### config.mk
export PLATFORM = ihp-sg13g2
export DESIGN_NAME = instruction_fetch_unit
export DESIGN_NICKNAME = d
export VERILOG_FILES = /design/src/rtl/instruction_fetch_unit.sv
export SDC_FILE = /design/constraint.sdc
export NUM_CORES = 1
export LEC_CHECK = 0
export BUFFER_PORTS_ARGS = -buffer_cell sg13g2_buf_2
export CAP_MARGIN = 20
export CORE_UTILIZATION = 30
export CTS_CLUSTER_SIZE = 7
export DETAILED_ROUTE_END_ITERATION = 6
export GPL_TIMING_DRIVEN = 0
export PLACE_DENSITY = 0.54
export SYNTH_ARGS = -nofsm -noshare
export SYNTH_HDL_FRONTEND = slang
export SYNTH_SLANG_ARGS = --single-unit
export TNS_END_PERCENT = 5
### constraint.sdc
create_clock -name clk -period 2.6 [get_ports clk]
set_input_delay 0.13 -clock clk [delete_from_list [all_inputs] [get_ports clk]]
set_output_delay 0.13 -clock clk [all_outputs]
set_load 0.005 [all_outputs]
### src/rtl/instruction_fetch_unit.sv
// Fetch stage of the multi-cycle MIPS core: owns PC and instruction register.
// Define RETIRE_COUNT_EN to build the retired-instruction counter.
module instruction_fetch_unit #(
    parameter int                  PC_WIDTH    = 32,
    parameter int                  INSTR_WIDTH = 32,
    parameter logic [PC_WIDTH-1:0] RESET_PC    = '0
) (
    input  logic                   clk,
    input  logic                   rst_n,
    output logic                   imem_req,
    output logic [PC_WIDTH-1:0]    imem_addr,
    input  logic [INSTR_WIDTH-1:0] imem_rdata,
    input  logic                   imem_ack,
    input  logic [1:0]             PC_in_mux,
    input  logic                   branch,
    input  logic                   alu_zero,
    input  logic [PC_WIDTH-1:0]    reg_target,
    input  logic                   stall,
    output logic [INSTR_WIDTH-1:0] instr,
    output logic [5:0]             opcode,
    output logic                   instr_valid,
    output logic [PC_WIDTH-1:0]    pc,
    output logic [PC_WIDTH-1:0]    pc_plus_one,
    output logic [31:0]            retire_count
);

    typedef enum logic [1:0] {
        IDLE,
        FETCH,
        EXEC
    } state_t;

    state_t              state;
    logic [PC_WIDTH-1:0] next_pc;
    logic [PC_WIDTH-1:0] br_off;
    logic                retire;

    assign imem_addr   = pc;
    assign pc_plus_one = pc + 1'b1;
    assign opcode      = instr[INSTR_WIDTH-1 -: 6];
    assign br_off      = {{(PC_WIDTH-16){instr[15]}}, instr[15:0]};
    assign retire      = (state == EXEC) && !stall;

    // branch/alu_zero are only looked at on the sequential path
    always_comb begin
        next_pc = pc_plus_one;
        case (PC_in_mux)
            2'd0: begin
                if (branch && !alu_zero)
                    next_pc = pc_plus_one + br_off;
            end
            2'd1: next_pc = {pc_plus_one[PC_WIDTH-1:26], instr[25:0]};
            2'd2: next_pc = reg_target;
            default: next_pc = pc_plus_one;
        endcase
    end

    always_ff @(posedge clk or negedge rst_n) begin
        if (!rst_n) begin
            state       <= IDLE;
            pc          <= RESET_PC;
            instr       <= '0;
            imem_req    <= 1'b0;
            instr_valid <= 1'b0;
        end else begin
            case (state)
                IDLE: begin
                    state    <= FETCH;
                    imem_req <= 1'b1;
                end
                FETCH: begin
                    if (imem_ack) begin
                        instr       <= imem_rdata;
                        state       <= EXEC;
                        imem_req    <= 1'b0;
                        instr_valid <= 1'b1;
                    end
                end
                EXEC: begin
                    if (!stall) begin
                        pc          <= next_pc;
                        state       <= FETCH;
                        imem_req    <= 1'b1;
                        instr_valid <= 1'b0;
                    end
                end
                default: begin
                    state       <= IDLE;
                    imem_req    <= 1'b0;
                    instr_valid <= 1'b0;
                end
            endcase
        end
    end

`ifdef RETIRE_COUNT_EN
    logic [31:0] retire_q;

    always_ff @(posedge clk or negedge rst_n) begin
        if (!rst_n)
            retire_q <= '0;
        else if (retire)
            retire_q <= retire_q + 32'd1;
    end

    assign retire_count = retire_q;
`else
    logic unused_retire;

    assign unused_retire = retire;
    assign retire_count  = '0;
`endif

endmodule

## Yosys cells after proc, flatten, opt, wreduce, memory -nomap -nowiden

Index checks and enable logic that the tools add are counted.

| word-level totals | value |
|---|---|
| register bits | 68 |
| latch bits | 0 |
| RAM bits | 0 |
| ROM bits | 0 |
| output and inout port bits | 168 |
| logic and storage cells | 34 |
| memories | 0 |

| operators by class | value |
|---|---|
| $add $sub $neg | 2 |
| multiply operators | 0 |
| divide/modulo/power cells | 0 |
| order comparisons | 0 |
| equality and inequality tests | 6 |
| shift operators | 0 |
| multiplexer cells | 11 |
| bitwise logic cells | 2 |
| reduce and logical (&&, ||, !) cells | 8 |

Operator list:

| kind | count |
|---|---|
| $pmux 32 s3 | 1 |
| $add 32x1->32 const B | 1 |
| $add 32x32->32 | 1 |
| $mux 32 | 1 |
| $pmux 1 s3 | 2 |
| $pmux 2 s3 | 1 |
| $reduce_and 2->1 | 3 |
| $eq 2x1->1 const B | 2 |
| $eq 2x2->1 const B | 2 |
| $logic_not 2->1 | 2 |
| $mux 1 | 4 |
| $mux 2 | 2 |
| $ne 2x2->1 const B | 2 |
| $reduce_and 3->1 | 1 |
| $not 1->1 | 2 |
| $logic_and 1x1->1 | 1 |
| $logic_not 1->1 | 1 |

## Longest topological paths before layout

Gate-level depths: netlist (run 1).

| depth | value |
|---|---|
| depth in word-level cells | 4 |
| depth in mapped cells | 18 |
| gate-level depth less buffers | 14 |

## Worst setup path after synthesis (run 1)

No wires, ideal clock.

| timing path | value |
|---|---|
| path type | register -> register |
| start point | reg pc[3] (netlist: imem_addr[3]) |
| end point | reg pc[31] (netlist: imem_addr[31]) |
| setup time | 126 ps |
| arrival time | 2283 ps |
| data required time | 2474 ps |
| path slack | 190 ps |
| cell stages (with the launch flop) | 19 |
| cell sequence | dfrbpq_1 -> buf_8 -> and4_1 -> buf_8 -> nand3_1 -> buf_2 -> xnor2_1 -> a21oi_2 -> nand2b_1 -> a21oi_1 -> nor4_2 -> a21o_1 -> buf_4 -> nand3_1 -> buf_8 -> o21ai_1 -> mux2_1 -> a221oi_1 -> a21oi_1 |

| between the ends | value |
|---|---|
| cells in the longest elaborated chain, start to end | 4 |

Ends and longest elaborated chain:

| element | line | text |
|---|---|---|
| start, declared | 22 | `output logic [PC_WIDTH-1:0] pc,` |
| start signal, assigned | 81 | `pc <= next_pc;` |
| $add 32x1->32 | 39 | `assign pc_plus_one = pc + 1'b1;` |
| named net pc_plus_one[6] | 23 | `output logic [PC_WIDTH-1:0] pc_plus_one,` |
| $add 32x32->32 | 50 | `next_pc = pc_plus_one + br_off;` |
| $mux 32 | 49 | `if (branch && !alu_zero)` |
| $pmux 32 s3 | 47 | `case (PC_in_mux)` |

The timed path passes the listed nets, and every way through them passes these cells.
A chain may end at the register's enable or synchronous reset.

## Worst setup path in the final report (run 1)

| timing path | value |
|---|---|
| start point | reg pc[1] (netlist: imem_addr[1]) |
| end point | reg pc[12] (netlist: imem_addr[12]) |

| between the ends | value |
|---|---|
| cells in the longest elaborated chain, start to end | 4 |

Ends and longest elaborated chain:

| element | line |
|---|---|
| $add 32x1->32 * | 39 |
| $add 32x32->32 | 50 |
| $mux 32 | 49 |
| $pmux 32 s3 * | 47 |

Every way passes the cells marked *; elsewhere a longest branch is shown, timed or not.

==> results of run 1 <==
power breakdown:
group	total, mW	internal (mW)	switching, mW
combinational	4.75	2.23	2.52
clock	1.38	0.936	0.442
sequential	2.38	2.08	0.304
layout make-up:
type,instances,share of cell area
Sequential cell,67,0.192
Buffer,162,0.0787
Inverter,37,0.0118
Clock buffer,17,0.0435
Multi-Input combinational cell,690,0.453
Timing Repair Buffer,371,0.204
Clock inverter,13,0.00411
Tie cell,32,0.0135
per-layer routing:
| metal | global-route usage | share of wire | vias to the layer above |
|---|---|---|---|
| Metal3 | 0.169 | 0.47 | 250 |
| Metal2 | 0.235 | 0.49 | 3835 |
| Metal5 | 0 | 0 | - |
| Metal4 | 0.00381 | 0.040 | 0 |
| Metal1 | - | - | 4170 |
logic make-up (layout without fill, tap and decap cells):
group	Yosys count	in the layout	share of synthesized area
xor gates and xnor gates	62	62	0.0718
AOI/OAI and AO/OA	205	205	0.166
DFF	67	67	0.262
other	1	32	0.000579
and+or+nand+nor	356	356	0.258
muxes	67	67	0.115
buffers and inverters	205	600	0.127
synthesized netlist by cell type (19+ instances only):
| library cell | number |
|---|---|
| a21oi_1 | 68 |
| a221oi_1 | 21 |
| a22oi_1 | 23 |
| and2_1 | 19 |
| buf_1 | 142 |
| dfrbpq_1 | 67 |
| inv_1 | 37 |
| mux2_1 | 56 |
| nand2_1 | 80 |
| nand3_1 | 40 |
| nor2_1 | 68 |
| nor3_1 | 32 |
| o21ai_1 | 77 |
| xnor2_1 | 46 |
metrics by stage:
step                      area (um^2)  TNS (ns)  power [mW]  setup WS, ns
after detailed placement        15100     -8.22        6.77        -0.627
after CTS                       16700  -0.00486        8.35      -0.00443
after global placement          14600     -2.59        6.59        -0.276
after floorplan                 12800         0        5.03         0.190
after global routing            17200     -3.03        9.08        -0.210
final                           17200  -0.00825        8.51      -0.00825
cells in the final DEF (no fill, tap or decap), drive strengths merged:
master and count:
nand4 12, a21o 13, a22oi 23, nand3 40, tielo 32, mux2 56
mux4 11, xnor2 46, dfrbpq 67, and4 9, and3 14, or3 7
nand2b 18, o21ai 77, or4 2, inv 50, nor2 69, nor3 35
and2 19, nand2 80, nand3b 11, nor4 19, nor2b 14, dlygate4sd3 29
or2 7, a221oi 21, buf 521, a21oi 71, xor2 16
flip-flops by register name, indices dropped and copies added, names as in the netlist:
signal	flops
imem_addr	32
instr	32
state	2
instr_valid	1
what timing repair did:
item | in CTS | in global routing
setup buffers | 44 | 22
endpoints found under the setup margin | 32 | 25
endpoints found under the hold margin | 20 | 9
resized for setup | 41 | 33
pin swaps | 30 | 41
hold buffers | 20 | 9
final timing paths:
check	slack, ns	endpoint	start
max	-0.008	imem_addr[12]	imem_addr[1]
min	0.03	instr[14]	imem_rdata[14]
max reg2reg	-0.008	imem_addr[12]	imem_addr[1]
min reg2reg	0.32	instr_valid	state[1]
max in group asynchronous	1.38	imem_addr[12]	rst_n
min in group asynchronous	0.17	imem_addr[6]	rst_n
==> summary.txt, run 1 <==
Status
  – Status: finished, violations left
  – Violated checks: fanout limit, setup timing

Placed design
  – Placed insts: 1270
  – IO buf count: 205
  – Final HPWL DP: 35.5 mm
  – GPL Wtd Cong: 0.550

Routing
  – DRT Metal2 WL: 22.0 mm
  – DRC viols: 0
  – Routed len/inst: 32.2 um
  – Via count: 8255
  – DR iter-0 viols: 489
  – WL Metal4: 1.78 mm
  – Pre-antenna DRT Iters: 4
  – Routed wire length: 44.7 mm
  – Antenna Nets Post-Route: 0
  – Metal3 WL: 20.9 mm
  – Via density per instance: 5.94

Worst setup path
  – Critical path depth: 17
  – Crit path required time: 2.78 ns
  – Crit-path slowest cell: a221oi_1
  – Most frequent CP cell: a221oi_1
  – Crit path max-delay family: compound AO/OA/AOI/OAI gates
  – Startpoint Class: flop
  – Setup crit end kind: flop
  – Critical path class: flop to flop
  – Max stage delay on crit path: 0.24 ns
  – Crit-path cells: buf_4 > buf_2 > o21ai_1 > a21o_1 > a221oi_1 > a21o_1 > nand3_1 > a221oi_1 > buf_2 > a21oi_1 > a221oi_1 > buf_2 > o21ai_1 > a221oi_1 > and4_1 > nor3_1 > nand3b_1
  – CP bufs+invs: 4
  – Reg2Reg Depth: 17
  – Crit path arrival time: 2.79 ns
  – Worst Path Max Fanout: 8

Cells and area
  – Fillers: 2698
  – Post-route insts no fill: 1389
  – P&R area growth vs syn: 37.4%
  – Register area: 3300 um^2
  – Multi-input logic area: 7790 um^2
  – Nets: 1450
  – Final core occ: 0.421
  – Layout cell share with drive strength beyond 1: 0.230
  – # diodes: 0

Clocking
  – CTS Buf Count: 17
  – H-tree levels: 4
  – Clk buf depth: 2
  – Clk sinks: 67
  – CTS tree: done
  – Root Buffer: buf_8
  – Clock Latency Late Sink: 0.31 ns
  – Reg clk slew, reported paths: 0.03 ns

Logic synthesis
  – Sequential-to-total area share from yosys stat: 0.262
  – Post-Syn Area per Cell: 13.0 um^2
  – Cell variety after synth: 35
  – Cell count after synthesis: 963
  – Synth area leader: dfrbpq_1
  – Ys Warns: 1
  – #FFs+latches synth: 67
  – Mapped cell area: 12500 um^2
  – Ranking of synthesized cells by area: dfrbpq_1 (26%), buf_1 (8.2%), mux2_1 (8.1%)
  – Yosys top cell area share: 0.262
  – Main synth FF type: dfrbpq_1

Floorplan
  – Die width: 239 um
  – Full die area: 57300 um^2
  – IO Pins: 240
  – Die height: 239 um
  – Row count: 53
  – Tapcell Cnt: 0
  – Initial core utilization: 0.307
  – Core area: 40900 um^2

GRT
  – Largest net degree at the start of global routing: 17
  – Initial antenna violation count: 0
  – Vias in the first global route: 8228
  – First-pass GRT wire length: 63.8 mm
  – Overflow after GRT: 0
  – Tot GR Track Use: 0.100

STA
  – RSZ-0062 raised after global routing: true
  – Clock Skews: 0.0112 ns
  – Final Critical Period: 2.61 ns
  – # setup viols final: 1
  – Max Freq: 383 MHz
  – Least-Margin Pin Slew: 0.472 ns
  – Hold Vio Cnt, Final: 0
  – Max-slew headroom: 0.812
  – Max-fanout violation count: 1
  – Setup ws final: -0.00825 ns
  – Final critical-path share of the clock period: 1.00
  – Worst hold margin: 0.0268 ns
  – Final-report max-slew violation count: 0

Hold path
  – HP Class: primary input to flop
  – Hold Path Depth: 2

Flow run
  – Max-cap violations: 0

Pwr
  – Worst vdd ir: 11100 uV
  – Leak: 1560 nW
  – PwrDens: 494 nW/um^2
Power figures use the tool's default switching activity.
==> run 2, diff against run 1 <==
--- a/config.mk
+++ b/config.mk
@@ -6,12 +6,13 @@
 export NUM_CORES = 1
 export LEC_CHECK = 0
 export BUFFER_PORTS_ARGS = -buffer_cell sg13g2_buf_2
-export CAP_MARGIN = 20
+export CORE_ASPECT_RATIO = 1.5
 export CORE_UTILIZATION = 30
 export CTS_CLUSTER_SIZE = 7
 export DETAILED_ROUTE_END_ITERATION = 6
 export GPL_TIMING_DRIVEN = 0
 export PLACE_DENSITY = 0.54
+export SETUP_SLACK_MARGIN = 0.5
 export SYNTH_ARGS = -nofsm -noshare
 export SYNTH_HDL_FRONTEND = slang
 export SYNTH_SLANG_ARGS = --single-unit
==> summary.txt, run 2 (synthesized netlist as in run 1, its figures left out) <==
Placed design
  – IO buf count: 205 (unchanged)
  – Dpl ws: -0.584 ns (was -0.627 ns)
  – Final HPWL DP: 35.2 mm (was 35.5 mm)
  – Placed cell area: 15100 um^2 (about the same)
  – Placed insts: 1269 (was 1270)
  – GPL Wtd Cong: 0.540 (was 0.550)

Worst setup path
  – Most frequent CP cell: buf_1 (was a221oi_1)
  – Setup crit end kind: primary output (was flop)
  – Worst Path Max Fanout: 2 (was 8)
  – Worst reg2reg startpoint: imem_addr[4] (was imem_addr[1])
  – Max stage delay on crit path: 0.19 ns (was 0.24 ns)
  – Crit path required time: 2.47 ns (was 2.78 ns)
  – Worst Setup SP: imem_addr[8] (was imem_addr[1])
  – Crit path arrival time: 2.76 ns (was 2.79 ns)
  – Critical path class: flop to primary output (was flop to flop)
  – Crit-path slowest cell: dfrbpq_2 (was a221oi_1)
  – Reg2Reg Setup Slack: -0.06 ns (was -0.008 ns)
  – Startpoint Class: flop (unchanged)

STA
  – # setup viols final: 8 (was 1)
  – Hold Vio Cnt, Final: 0 (unchanged)
  – Max-slew headroom: 0.736 (was 0.812)
  – Final critical-path share of the clock period: 1.11 (was 1.00)
  – Final Critical Period: 2.89 ns (was 2.61 ns)
  – Setup ws final: -0.291 ns (was -0.00825 ns)
  – Worst hold margin: 0.0180 ns (was 0.0268 ns)
  – Clock Skews: 0.00506 ns (was 0.0112 ns)
  – Final-report max-slew violation count: 0 (unchanged)
  – Least-Margin Pin Slew: 0.662 ns (was 0.472 ns)
  – Max-fanout violation count: 1 (unchanged)
  – Max Freq: 346 MHz (was 383 MHz)
  – RSZ-0062 raised after global routing: true (unchanged)

Pwr
  – Worst vdd ir: 12600 uV (was 11100 uV)
  – Leak: 1540 nW (was 1560 nW)
  – PwrDens: 490 nW/um^2 (was 494 nW/um^2)
  – Total power: 8.74 mW (was 8.51 mW)

GRT
  – Overflow after GRT: 0 (unchanged)
  – Largest net degree at the start of global routing: 17 (unchanged)
  – Vias in the first global route: 8371 (was 8228)
  – First-pass GRT wire length: 64.5 mm (was 63.8 mm)
  – Tot GR Track Use: 0.102 (was 0.100)
  – Initial antenna violation count: 0 (unchanged)

Status
  – Violated checks: fanout limit, setup timing (unchanged)
  – Status: finished, violations left (unchanged)

Cells and area
  – Nets: 1506 (was 1450)
  – # diodes: 0 (unchanged)
  – Most common cell after layout, fill and taps aside: buf_1 (unchanged)
  – Post-route cell area: 17800 um^2 (was 17200 um^2)
  – Post-route insts no fill: 1445 (was 1389)
  – Most frequent cells in the layout: buf_1 (296), buf_2 (226), o21ai_1 (77) (was buf_1 (246), buf_2 (232), o21ai_1 (77))
  – Layout cell share with drive strength beyond 1: 0.231 (was 0.230)
  – Fillers: 2623 (was 2698)
  – P&R area growth vs syn: 42.4% (was 37.4%)

Clocking
  – Root Buffer: buf_8 (unchanged)
  – CTS Buf Count: 17 (unchanged)
  – Clk buf depth: 2 (unchanged)
  – Clock Latency Late Sink: 0.31 ns (about the same)
  – Clk sinks: 67 (unchanged)
  – Reg clk slew, reported paths: 0.03 ns (about the same)
  – CTS tree: done (unchanged)
  – H-tree levels: 4 (unchanged)

Routing
  – Antenna Nets Post-Route: 0 (unchanged)
  – Via count: 8713 (was 8255)
  – Via density per instance: 6.03 (was 5.94)
  – Routed len/inst: 31.5 um (was 32.2 um)
  – DRC viols: 0 (unchanged)
  – DR iter-0 viols: 798 (was 489)
  – Routed wire length: 45.6 mm (was 44.7 mm)
  – Pre-antenna DRT Iters: 5 (was 4)

Floorplan
  – IO Pins: 240 (unchanged)
  – Initial core utilization: 0.306 (was 0.307)
  – Tapcell Cnt: 0 (unchanged)
  – Full die area: 57600 um^2 (was 57300 um^2)
  – Die height: 285 um (was 239 um)
  – Core area: 40900 um^2 (about the same)
  – Row count: 65 (was 53)
  – Die width: 202 um (was 239 um)

Flow run
  – Max-cap violations: 0 (unchanged)

Hold path
  – HP Class: primary input to flop (unchanged)
  – Worst Hold Launch: imem_rdata[7] (was imem_rdata[14])
run 2: cell types whose count changed in the layout (fill, tap and decap cells not counted), sizes merged:
cell / before / now
buf: 521 / 577
run 2: timing repair:
item | in CTS | in global routing
setup endpoints to repair | 45 | 41
resized for setup | 57 | 42
hold buffers | 29 | 0
setup buffers | 74 | 43
pin swaps | 42 | 36
endpoints found under the hold margin | 29 | 0
run 2: final timing paths:
| path | endpoint | cells past startpoint |
|---|---|---|
| min reg2reg | instr_valid | 2 |
| max reg2reg | imem_addr[31] | 20 |
| max | pc[8] | 31 |
| min | instr[7] | 2 |
| min in group asynchronous | instr[14] | 2 |
| max in group asynchronous | imem_addr[10] | 4 |
run 2: per-stage QoR:
step           TNS, ns   util
2_1_floorplan        0      -
3_3_place_gp     -2.64  0.357
3_5_place_dp     -7.49  0.370
4_1_cts              0  0.423
5_1_grt          -4.00  0.436
6_report        -0.670  0.436
run 2: power breakdown:
group          internal (mW)  switching (mW)
combinational           2.40            2.62
clock                  0.937           0.426
sequential              2.08           0.280
total                   5.41            3.32
run 2: worst max-delay path, delay by kind of cell (launching register included):
| family | cells | cell delay (ns) |
|---|---|---|
| flip-flops | 1 | 0.19 |
| buffers and inverters | 31 | 2.26 |
run 2: final cells by class:
class / count / area [um^2] / area share
Buffer: 168 / 1480 / 0.0827
Tie cell: 32 / 232 / 0.0130
Inverter: 37 / 210 / 0.0118
Clock buffer: 17 / 749 / 0.0420
Multi-Input combinational cell: 690 / 7850 / 0.440
Sequential cell: 67 / 3290 / 0.185
Timing Repair Buffer: 421 / 3970 / 0.222
Clock inverter: 13 / 70.8 / 0.00396
run 2: layer usage:
layer / GRT usage / routed length, um / up-vias
Metal1: - / - / 4283
Metal2: 0.270 / 23800 / 4006
Metal3: 0.146 / 18300 / 416
Metal4: 0.00815 / 3400 / 8
Metal5: 0 / 64 / -
==> run 3, diff against run 2 <==
--- a/config.mk
+++ b/config.mk
@@ -8,12 +8,13 @@
 export BUFFER_PORTS_ARGS = -buffer_cell sg13g2_buf_2
 export CORE_ASPECT_RATIO = 1.5
 export CORE_UTILIZATION = 30
+export CTS_BUF_LIST = sg13g2_buf_16
 export CTS_CLUSTER_SIZE = 7
 export DETAILED_ROUTE_END_ITERATION = 6
 export GPL_TIMING_DRIVEN = 0
 export PLACE_DENSITY = 0.54
 export SETUP_SLACK_MARGIN = 0.5
+export SLEW_MARGIN = 30
 export SYNTH_ARGS = -nofsm -noshare
 export SYNTH_HDL_FRONTEND = slang
 export SYNTH_SLANG_ARGS = --single-unit
-export TNS_END_PERCENT = 5
==> summary.txt, run 3 (synthesized netlist as in run 1, its figures left out) <==
Cells and area
  – Layout cell share with drive strength beyond 1: 0.270 (was 0.231)
  – Most frequent cells in the layout: buf_1 (304), buf_2 (238), o21ai_1 (77) (was buf_1 (296), buf_2 (226), o21ai_1 (77))
  – Final core occ: 0.445 (was 0.436)
  – Fillers: 2621 (was 2623)
  – Nets: 1509 (was 1506)
  – Most common cell after layout, fill and taps aside: buf_1 (unchanged)
  – Multi-input logic area: 8000 um^2 (was 7850 um^2)
  – # diodes: 0 (unchanged)
  – P&R area growth vs syn: 45.2% (was 42.4%)
  – Register area: 3300 um^2 (was 3290 um^2)

STA
  – Least-Margin Pin Slew: 0.644 ns (was 0.662 ns)
  – Hold Vio Cnt, Final: 0 (unchanged)
  – Clock Skews: 0.00627 ns (was 0.00506 ns)
  – RSZ-0062 raised after global routing: true (unchanged)
  – # setup viols final: 16 (was 8)
  – Max-fanout violation count: 1 (unchanged)
  – Worst hold margin: 0.102 ns (was 0.0180 ns)
  – Max-slew headroom: 0.743 (was 0.736)
  – Final critical-path share of the clock period: 1.04 (was 1.11)
  – Final-report max-slew violation count: 0 (unchanged)
  – Max Freq: 371 MHz (was 346 MHz)
  – Setup ws final: -0.0970 ns (was -0.291 ns)
  – Final Critical Period: 2.70 ns (was 2.89 ns)

Clocking
  – H-tree levels: 4 (unchanged)
  – Clk buf depth: 2 (unchanged)
  – Clk sinks: 67 (unchanged)
  – CTS tree: done (unchanged)
  – Clock Latency Late Sink: 0.22 ns (was 0.31 ns)
  – CTS Buf Count: 17 (unchanged)
  – Reg clk slew, reported paths: 0.03 ns (about the same)
  – Root Buffer: buf_16 (was buf_8)

Worst setup path
  – Crit-path cells: buf_8 > nand4_1 > nor4_2 > buf_2 > buf_8 > buf_1 > nand2_2 > o21ai_1 > a21oi_1 > a221oi_1 > buf_2 > buf_1 > nand3_1 > a21o_1 > buf_8 > nand3_1 > a221oi_1 > buf_1 > o21ai_1 > mux2_1 > nand2_2
  – Crit path required time: 2.70 ns (was 2.47 ns)
  – Critical path class: flop to flop (was flop to primary output)
  – CP bufs+invs: 8 (was 31)
  – Worst Path Max Fanout: 5 (was 2)
  – Crit path arrival time: 2.80 ns (was 2.76 ns)
  – Setup crit end kind: flop (was primary output)
  – Crit-path slowest cell: nand4_1 (was dfrbpq_2)
  – Crit path max-delay family: compound AO/OA/AOI/OAI gates (was buffers and inverters)
  – Startpoint Class: flop (unchanged)
  – Max stage delay on crit path: 0.21 ns (was 0.19 ns)

GRT
  – GR Util Metal2: 0.275 (was 0.270)
  – Tot GR Track Use: 0.104 (was 0.102)
  – GR Layer Usage Metal3: 0.148 (was 0.146)
  – Overflow after GRT: 0 (unchanged)
  – Initial antenna violation count: 0 (unchanged)
  – Largest net degree at the start of global routing: 17 (unchanged)
  – Gr busiest metal: Metal2 (unchanged)
  – GRT Metal4 Usage: 0.00947 (was 0.00815)
  – Vias in the first global route: 8426 (was 8371)
  – First-pass GRT wire length: 65.4 mm (was 64.5 mm)

Routing
  – Routed len/inst: 32.1 um (was 31.5 um)
  – Pre-antenna DRT Iters: 5 (unchanged)
  – Via density per instance: 6.12 (was 6.03)
  – Via count: 8866 (was 8713)
  – Routed wire length: 46.5 mm (was 45.6 mm)
  – DR iter-0 viols: 721 (was 798)
  – DRC viols: 0 (unchanged)
  – Antenna Nets Post-Route: 0 (unchanged)

Pwr
  – Leak: 1530 nW (was 1540 nW)
  – Comb pwr share: 0.588 (was 0.574)
  – Worst vdd ir: 14600 uV (was 12600 uV)
  – Clock share of power: 0.153 (was 0.156)
  – Switching share of power: 0.380 (about the same)
  – PwrDens: 504 nW/um^2 (was 490 nW/um^2)
  – Pint: 5.68 mW (was 5.41 mW)
  – P_sw: 3.48 mW (was 3.32 mW)
  – Sequential Power Share: 0.259 (was 0.270)

Flow run
  – Max-cap violations: 0 (unchanged)

Hold path
  – HP Class: primary input to flop (unchanged)

Floorplan
  – Row count: 65 (unchanged)
  – Die height: 285 um (unchanged)
  – Die width: 202 um (unchanged)
  – IO Pins: 240 (unchanged)
  – Initial core utilization: 0.306 (unchanged)
  – Full die area: 57600 um^2 (unchanged)
  – Core area: 40900 um^2 (unchanged)
  – Tapcell Cnt: 0 (unchanged)

Status
  – Status: finished, violations left (unchanged)
  – Violated checks: fanout limit, setup timing (unchanged)

Placed design
  – Final HPWL DP: 35.5 mm (was 35.2 mm)
  – GPL Wtd Cong: 0.543 (was 0.540)
  – IO buf count: 205 (unchanged)
==> run 3: path summary, 6_finish.rpt <==
check                                 to  depth (start not counted)            from  slack [ns]
max                        imem_addr[26]                         21    imem_addr[3]        -0.1
max in group asynchronous      instr[13]                          5           rst_n        1.36
min in group asynchronous   imem_addr[6]                          2           rst_n        0.32
min reg2reg                  instr_valid                          2     instr_valid        0.31
min                            instr[12]                          2  imem_rdata[12]        0.10
max reg2reg                imem_addr[26]                         21    imem_addr[3]        -0.1
==> run 3: layout make-up <==
class | count | area share
Clock buffer | 17 | 0.0424
Tie cell | 32 | 0.0128
Sequential cell | 67 | 0.181
Buffer | 168 | 0.0889
Inverter | 37 | 0.0119
Timing Repair Buffer | 424 | 0.219
Multi-Input combinational cell | 690 | 0.440
Clock inverter | 13 | 0.00389
==> run 3: worst reg2reg max path: cells and delay by family (launching register included) <==
| family | cells | stage delay [ns] |
|---|---|---|
| flops | 1 | 0.19 |
| compound gates | 6 | 0.82 |
| buf+inv | 8 | 0.79 |
| mux | 1 | 0.21 |
| simple gates | 6 | 0.58 |
==> run 3: repair_timing <==
item	4_1_cts	5_1_grt
setup buffers	97	51
resized for setup	111	56
hold endpoints to repair	0	0
pin swaps	67	57
endpoints found under the setup margin	44	37
hold buffers	0	0
==> run 3: power by group through the flow <==
stage | registers [mW] | clock network, mW | logic, mW
after CTS | 2.37 | 1.43 | 4.99
after detailed placement | 2.38 | 0 | 4.44
after floorplan | 2.29 | 0 | 2.78
final | 2.37 | 1.40 | 5.39
after global routing | 2.43 | 1.47 | 5.81
after global placement | 2.37 | 0 | 4.28
==> run 3: per-layer routing <==
metal	vias to the layer above	wire length [um]
Metal1	4277	-
Metal2	4144	23900
Metal3	439	18900
Metal4	6	3620
Metal5	-	33
==> run 3: stage by stage <==
step | setup WS, ns | std cells | power, mW | TNS (ns) | instance area [um^2]
2_1_floorplan | 0.224 | 994 | 5.08 | 0 | 12800
3_3_place_gp | -0.272 | 1199 | 6.64 | -2.62 | 14700
4_1_cts | -0.00206 | 1397 | 8.79 | -0.00206 | 17400
3_5_place_dp | -0.581 | 1270 | 6.82 | -7.23 | 15200
6_report | -0.0970 | 1448 | 9.16 | -0.794 | 18200
5_1_grt | -0.247 | 1448 | 9.71 | -3.49 | 18200
